$ cat config.mk
export PLATFORM = ihp-sg13g2
export DESIGN_NAME = lcd_frame_capture
export DESIGN_NICKNAME = d
export VERILOG_FILES = /design/src/rtl/lcd_frame_capture.sv
export SDC_FILE = /design/constraint.sdc
export NUM_CORES = 1
export LEC_CHECK = 0
export ABC_AREA = 1
export BUFFER_PORTS_ARGS = -buffer_cell sg13g2_buf_2
export CAP_MARGIN = 5
export CORE_MARGIN = 20
export CORE_UTILIZATION = 62
export CTS_CLUSTER_DIAMETER = 200
export DETAILED_ROUTE_END_ITERATION = 8
export PLACE_DENSITY = 0.93
export SETUP_SLACK_MARGIN = 0.1
export SYNTH_ARGS = -nofsm -noshare
export SYNTH_HDL_FRONTEND = slang
export SYNTH_SLANG_ARGS = --single-unit
$ cat constraint.sdc
create_clock -name clk -period 2.3 [get_ports clk]
set_input_delay 0.345 -clock clk [delete_from_list [all_inputs] [get_ports clk]]
set_output_delay 0.345 -clock clk [all_outputs]
set_load 0.01 [all_outputs]
$ cat src/rtl/lcd_frame_capture.sv
// lcd_frame_capture: rebuilds x/y from the PPU display strobes, maps colour
// indices through the BGP palette and writes shades into the back bank of a
// double-buffered frame RAM. Banks swap only after a complete, clean frame.
module lcd_frame_capture #(
    parameter int H_PIXELS = 160,
    parameter int V_LINES  = 144,
    parameter int ADDR_W   = 15
) (
    input  logic              clk,
    input  logic              rst,
    input  logic              lcd_hsync,
    input  logic              lcd_vsync,
    input  logic              lcd_pixel,
    input  logic [1:0]        lcd_color,
    input  logic [7:0]        bgp,
    output logic              fb_wr_en,
    output logic [ADDR_W:0]   fb_wr_addr,
    output logic [1:0]        fb_wr_data,
    output logic              front_bank,
    output logic              frame_done,
    output logic              line_err,
    output logic              frame_err
);

    localparam logic [1:0] WAIT_SYNC = 2'd0;
    localparam logic [1:0] ACTIVE    = 2'd1;
    localparam logic [1:0] VBLANK    = 2'd2;

    localparam logic [7:0]        H_MAX  = 8'(H_PIXELS);
    localparam logic [7:0]        V_MAX  = 8'(V_LINES);
    localparam logic [ADDR_W-1:0] H_STEP = ADDR_W'(H_PIXELS);

    logic [1:0]        state;
    logic [7:0]        x;
    logic [7:0]        y;
    logic [ADDR_W-1:0] line_base;
    logic              hs_q;
    logic              vs_q;
    logic              frame_bad;

    logic              hs_rise;
    logic              vs_rise;
    logic              vs_fall;
    logic              pix_ok;
    logic              line_end;
    logic              frame_end;
    logic [7:0]        x_inc;
    logic [7:0]        y_after;
    logic              line_bad;
    logic              bad_after;
    logic              frame_good;
    logic [1:0]        shade;

    // Sync edge detection, pixel qualification and palette lookup.
    always_comb begin
        hs_rise   = lcd_hsync & ~hs_q;
        vs_rise   = lcd_vsync & ~vs_q;
        vs_fall   = ~lcd_vsync & vs_q;
        pix_ok    = lcd_pixel & ~lcd_hsync & ~lcd_vsync & (state == ACTIVE);
        line_end  = hs_rise & (state == ACTIVE);
        frame_end = vs_rise & (state == ACTIVE);
        shade     = bgp[{lcd_color, 1'b0} +: 2];
    end

    // Next-value terms; a line end coinciding with frame end is folded in
    // first so the frame check sees the updated y and error flag.
    always_comb begin
        x_inc      = (x == 8'hFF) ? x : x + 8'd1;
        y_after    = y;
        if (line_end && (y != 8'hFF)) begin
            y_after = y + 8'd1;
        end
        line_bad   = line_end && (x != H_MAX);
        bad_after  = frame_bad | line_bad;
        frame_good = (y_after == V_MAX) && !bad_after && !line_err;
    end

    // Capture state machine, position counters and registered outputs.
    always_ff @(posedge clk) begin
        if (rst) begin
            state      <= WAIT_SYNC;
            x          <= '0;
            y          <= '0;
            line_base  <= '0;
            hs_q       <= 1'b0;
            vs_q       <= 1'b0;
            frame_bad  <= 1'b0;
            fb_wr_en   <= 1'b0;
            fb_wr_addr <= '0;
            fb_wr_data <= '0;
            front_bank <= 1'b0;
            frame_done <= 1'b0;
            line_err   <= 1'b0;
            frame_err  <= 1'b0;
        end else begin
            hs_q       <= lcd_hsync;
            vs_q       <= lcd_vsync;
            fb_wr_en   <= 1'b0;
            frame_done <= 1'b0;
            line_err   <= 1'b0;
            frame_err  <= 1'b0;
            case (state)
                WAIT_SYNC, VBLANK: begin
                    if (vs_fall) begin
                        state     <= ACTIVE;
                        x         <= '0;
                        y         <= '0;
                        line_base <= '0;
                        frame_bad <= 1'b0;
                    end
                end
                ACTIVE: begin
                    if (pix_ok) begin
                        x <= x_inc;
                        if ((x < H_MAX) && (y < V_MAX)) begin
                            fb_wr_en   <= 1'b1;
                            fb_wr_addr <= {~front_bank, line_base + ADDR_W'(x)};
                            fb_wr_data <= shade;
                        end
                    end
                    if (line_end) begin
                        x         <= '0;
                        y         <= y_after;
                        line_err  <= line_bad;
                        frame_bad <= bad_after;
                        if (y < V_MAX) begin
                            line_base <= line_base + H_STEP;
                        end
                    end
                    if (frame_end) begin
                        state <= VBLANK;
                        if (frame_good) begin
                            front_bank <= ~front_bank;
                            frame_done <= 1'b1;
                        end else begin
                            frame_err <= 1'b1;
                        end
                    end
                end
                default: state <= WAIT_SYNC;
            endcase
        end
    end

endmodule

==> metrics.txt, run 1 <==
setup TNS=0 ns; slowest stage delay, CP=around 0.23 ns; DR pass1 iterations=4; internal power contribution=1.45 mW; Total GRT Usage=0.0723; Die Y=approximately 130 um; Final #Nets=476; reg2reg start=x[1]; register bit total from synthesis=54; initial antenna violation count=0; Sequential Power Share=0.757; maxcap violations=0; area grow syn2layout=17.2%; Pwr Density=278 nW/um2; Core ar.=7930 um2; max_slew headroom=0.872; Final ANT Viol Nets=0; Comb power frac=0.042; Max clock buf depth=2; fmax=606 MHz; Hold Slack=around 0.28 ns; IO Pins=38; Worst EP required=2.40 ns; Final WS setup=0.651 ns; Least-Margin Pin Slew=0.321 ns; Critical Path Slowest Stage Cell=dfrbpq_1; critical path class=reg2reg; Avg Synthesized Cell Area=around 15 um2; cells after synthesis=about 360; yosys warns=1; Clk Tree Root Cell=buf_4; placed cell area=5930 um2; vias in the first global route=about 2400; r2r setup slk=0.65 ns; switching power share of the total=0.145; endpoints failing hold=0; multi-input logic area=2200 um2; CTS tree=built; HP Start=rst; worst hold stages=2; worst reg-to-reg path cell count=13; count of hold-fix buffers inserted at cts=0; Layout Utilization=0.766; HP Class=in2reg; Peak VDD IR=between 2 and 3 mV; total power=1.69 mW; Clock Latency Late Sink=0.23 ns; clock skew=0.00667 ns; first-pass GRT wire length=~14000 um; gr ovfl total=0; Tmin final=1.65 ns; WL final=8980 um; Vias=2505; Crit Path Max Fanout=7; Clock power frac=0.200; max-fanout violation count=0; R2R Path End=x[2]; Leakage=approximately 140 nW; Placed Cells incl. Taps=450; RD Place Congestion=0.487; Finished Layout Cells=between 400 and 500; pin count of the biggest net entering global routing=9; input/output buffers=37; # DRC=0; clk sinks=54; cell taking the most area after synthesis=dfrbpq_1; Finished Cell Area=6070 um2; total CTS buffers=9; Routed WL per cell=19.5 um; post-DR vias/cell=5.43; status=completed; placement row count=23; post_cts resized=0; post-synthesis instance area=5180 um2; DR iter-0 viols=214; period utilisation layout=0.717; register area=2650 um2; Setup violations, final=0; NetSw=roughly 0.24 mW; initial core utilization=0.654; tapcells inserted=0; clk slew on worst S/H paths=0.05 ns; number of fillers in the final layout=approximately 370; Slew Viols, Final=0; hold path endpoint=y[4]; Critical Path Start Type=flop; Seq/Total Area, Yosys=0.510; H-tree depth=3; share of cells above drive strength 1=0.119; RSZ-0062 raised after global routing=false; post-synth top area share=0.510; CP cell instances=nand2_1, inv_1, nand2_2, nor2b_1, nand2_1, nor2b_1, inv_1, o21ai_1, nand2_2, buf_1, inv_2, a21oi_1, nor3_1; setup slack at placement=0.610 ns; post-CTS setup buffer count=0; Synth cell types=24; Synth area leaders=dfrbpq_1 51%, a21oi_1 9.1%, nand2_1 6.7%; Crit. End Element=flop; DP Wirelength=7300 um; # diodes=0; Die Area=17300 um2; CP arrival=approximately 1.8 ns; DIE WIDTH=roughly 130 um
-- per-layer routing --
| metal | vias to the layer above | wire length (um) | GRT usage |
|---|---|---|---|
| Metal5 | - | 0 | 0 |
| Metal4 | 0 | 240 | 0 |
| Metal3 | 52 | 3530 | 0.101 |
| Metal2 | 1095 | 5210 | 0.201 |
| Metal1 | 1358 | - | - |
-- power groups by stage --
stage	Clock, mW	Sequential (mW)	Combinational (mW)
floorplan	0	1.30	0.0446
global placement	0	1.30	0.0663
detailed placement	0	1.30	0.0689
CTS	0.354	1.28	0.0692
global route	0.382	1.28	0.0806
finish	0.339	1.28	0.0713
-- worst max path at each step --
stage | slack (ns) | startpoint | depth (start not counted) | to
after global placement | 0.68 | lcd_hsync | 13 | front_bank
final | 0.65 | x[1] | 13 | x[2]
after CTS | 0.67 | x[1] | 13 | x[2]
after floorplan | 0.92 | lcd_hsync | 10 | front_bank
after detailed placement | 0.61 | lcd_hsync | 12 | front_bank
after global routing | 0.51 | x[1] | 13 | x[2]
-- critical path, delay by kind of cell (launching register included) --
kind	cells	cell delay, ns
DFF	1	0.23
buffers and inverters	4	0.40
and+or+nand+nor	7	0.72
AOI/OAI and AO/OA	2	0.18
-- kinds of logic after synthesis --
group                     synth area share
buffers and inverters               0.0641
and+or+nand+nor                      0.237
AOI/OAI and AO/OA                    0.147
other                              0.00140
DFF                                  0.510
xor gates and xnor gates            0.0336
muxes                              0.00700
-- flip-flops by register name, summed over array words and instances (netlist names) --
| register | cells |
|---|---|
| fb_wr_en | 1 |
| frame_err | 1 |
| x | 8 |
| line_err | 1 |
| y | 8 |
| line_base | 10 |
| frame_bad | 1 |
| frame_done | 1 |
| state | 2 |
| fb_wr_data | 2 |
| hs_q | 1 |
| front_bank | 1 |
| vs_q | 1 |
| fb_wr_addr | 16 |
-- synth_stat cells --
master,count
and2_1,2
buf_1,10
nor4_1,1
xor2_1,1
o21ai_1,27
and3_1,2
nand4_1,3
nand2_1,48
nor2_1,33
dfrbpq_1,54
a21oi_1,52
xnor2_1,11
tiehi,1
nand3_1,10
inv_2,2
a22oi_1,4
nand2_2,4
inv_1,45
nor2_2,3
mux2_1,2
nor3_1,20
nand3b_1,4
nor2b_1,8
nand2b_1,9
-- final cells by class --
type,count,share of cell area
Sequential cell,54,0.435
Tie cell,54,0.0645
Clock inverter,2,0.00179
Multi-Input combinational cell,244,0.362
Clock buffer,9,0.0215
Timing Repair Buffer,51,0.0720
Inverter,47,0.0427
-- placed cells by master, fill, tap and decap left out, types with 2 or more instances in the layout --
master / n
nand2_2: 4
nor3_1: 20
xnor2_1: 11
and2_1: 2
inv_2: 2
inv_1: 47
o21ai_1: 27
tiehi: 54
nor2_1: 33
and3_1: 2
a22oi_1: 4
buf_4: 9
mux2_1: 2
nand2_1: 48
nand2b_1: 9
buf_2: 37
a21oi_1: 52
dfrbpq_1: 54
nand4_1: 3
nand3_1: 10
nand3b_1: 4
nor2b_1: 8
nor2_2: 3
buf_1: 14
Note: power is estimated with default switching activity, not from simulation.
==> run 2, diff against run 1 <==
- CORE_UTILIZATION: 62 -> 58
- PLACE_DENSITY: 0.93 -> 0.88
- clock period: 2.3 -> 1.7 ns (I/O delays scaled with it)
==> run 2 against run 1 <==
Via count is 2.4% higher. Combinational power is 39% higher. Clock skew is 0.0012 ns higher. Cell area is 1.1% higher. Cell count is 1.7% higher. Worst setup slack worse by 0.43 ns.
==> metrics.txt, run 2 (synthesized netlist as in run 1, its figures left out) <==
HP Class=in2reg; Largest register FFs=16 (unchanged); HP Start=rst; H-tree depth=3 (unchanged); DR iter-0 viols=146 (-32%); critical path class=reg2reg; Final ANT Viol Nets=0 (unchanged); reg2reg start=x[1]; Worst EP required=1.82 ns (-0.58 ns); CP arrival=1.60 ns (-0.15 ns); r2r setup slk=0.22 ns (-0.43 ns); R2R Path End=x[1]; RSZ-0062 raised after global routing=true; Core ar.=8530 um2 (+7.6%); Finished Layout Cells=469 (+1.7%); most frequent cells in the layout=54 x dfrbpq_1, 54 x tiehi, 52 x a21oi_1; Total GRT Usage=0.0728 (+0.000531); RD Place Congestion=0.484 (-0.60%); largest reg by FF count=fb_wr_addr; fmax=674 MHz (+11%); Least-Margin Pin Slew=0.345 ns (+0.0236 ns); DIE WIDTH=135 um (+2.4%); DR pass1 iterations=4 (unchanged); Final WS setup=0.217 ns (-0.434 ns); # diodes=0 (unchanged); worst reg-to-reg path cell count=12 (-1); Hold Slack=0.163 ns (-0.114 ns); Slew Viols, Final=0 (unchanged); Placed Cells incl. Taps=455 (+1.1%); register area=2650 um2 (unchanged); initial antenna violation count=0 (unchanged); placed cell area=5970 um2 (+0.61%); setup slack at placement=0.154 ns (-0.456 ns); tapcells inserted=0 (unchanged); max-fanout violation count=0 (unchanged); count of hold-fix buffers inserted at cts=0 (unchanged); Final #Nets=484 (+1.7%); placement row count=24 (+4.3%); Clk Tree Root Cell=buf_4; Pwr Density=374 nW/um2 (+34%); Crit. End Element=flop; IO Pins=38 (unchanged); Peak VDD IR=2.68 mV (+4.1%); Die Area=18100 um2 (+4.8%); Vias=2565 (+2.4%); Max clock buf depth=2 (unchanged); maxcap violations=0 (unchanged); pin count of the biggest net entering global routing=9 (unchanged); total CTS buffers=9 (unchanged); clock skew=0.00787 ns (+0.00121 ns); total power=2.30 mW (+36%); DP Wirelength=7240 um (-0.79%); Clock Latency Late Sink=0.24 ns (about the same); gr ovfl total=0 (unchanged); Tmin final=1.48 ns (-0.166 ns); share of cells above drive strength 1=0.124 (+0.00436); hold path endpoint=y[4]; first-pass GRT wire length=15000 um (+5.9%); Leakage=176 nW (+24%); setup TNS=0 ns (unchanged); WL final=9130 um (+1.7%); Layout Utilization=0.720 (-0.0465); Crit Path Max Fanout=5 (-2); period utilisation layout=0.873 (+0.155); number of fillers in the final layout=403 (+10%); CTS tree=built; worst hold stages=2 (unchanged); multi-input logic area=2210 um2 (+0.33%); clk slew on worst S/H paths=0.05 ns (about the same); Setup violations, final=0 (unchanged); clk sinks=54 (unchanged); Routed WL per cell=19.5 um (about the same); vias in the first global route=2559 (+7.3%); Die Y=135 um (+2.4%); Critical Path Start Type=flop; post-DR vias/cell=5.47 (+0.65%); initial core utilization=0.607 (-0.0464); status=completed; Finished Cell Area=6140 um2 (+1.1%); input/output buffers=37 (unchanged); max_slew headroom=0.863 (-0.00943); # DRC=0 (unchanged); area grow syn2layout=18.5%; endpoints failing hold=0 (unchanged); biggest regs=fb_wr_addr: 16 flops, line_base: 10 flops
==> run 2: changes by cell type in the layout (fill, tap and decap cells not counted) <==
cell     previous run  this run
buf_1              14        21
buf_2              37        38
nand2_1            48        47
nand2_2             4         5
nor2b_1             8         7
nor2b_2             0         1
==> run 2: metal layers <==
layer | up-vias | track usage | routed length, um
Metal3 | 61 | 0.104 | 3710
Metal5 | - | 0 | 0
Metal1 | 1378 | - | -
Metal4 | 0 | 0 | 299
Metal2 | 1126 | 0.200 | 5120
==> run 2: power by group <==
part	switching, mW	internal [mW]
Combinational	0.0662	0.0326
Clock	0.268	0.199
Sequential	0.00589	1.73
Total	0.340	1.96
==> run 2: area by class of cell <==
type                       instances  share of cell area
sequential                        54               0.431
multi-input combinational        244               0.359
tie                               54              0.0638
inverter                          47              0.0422
clock inverter                     2             0.00177
clock buffer                       9              0.0213
timing repair buffer              59              0.0809
==> run 2: critical path, stage by stage (launching register included) <==
cell	delay, ns
dfrbpq_1	0.22
nand2_1	0.09
inv_1	0.07
nand2_2	0.07
nor2b_1	0.13
nand2_2	0.09
nor2b_2	0.10
inv_1	0.08
o21ai_1	0.11
nand2_2	0.10
buf_1	0.14
o21ai_1	0.11
a21oi_1	0.05
==> run 2: timing repair <==
| item | in CTS | in global routing |
|---|---|---|
| resized for setup | 0 | 3 |
| endpoints found under the setup margin | 0 | 10 |
| setup buffers | 0 | 3 |
==> run 2: how the worst max path moves through the flow <==
| stage | from | end | slack, ns | cells after the start |
|---|---|---|---|---|
| floorplan | lcd_hsync | front_bank | 0.41 | 10 |
| global placement | lcd_hsync | frame_done | 0.22 | 11 |
| detailed placement | x[1] | x[2] | 0.15 | 12 |
| CTS | x[1] | x[2] | 0.13 | 12 |
| global route | y[5] | frame_done | 0.1 | 12 |
| finish | x[1] | x[1] | 0.22 | 12 |
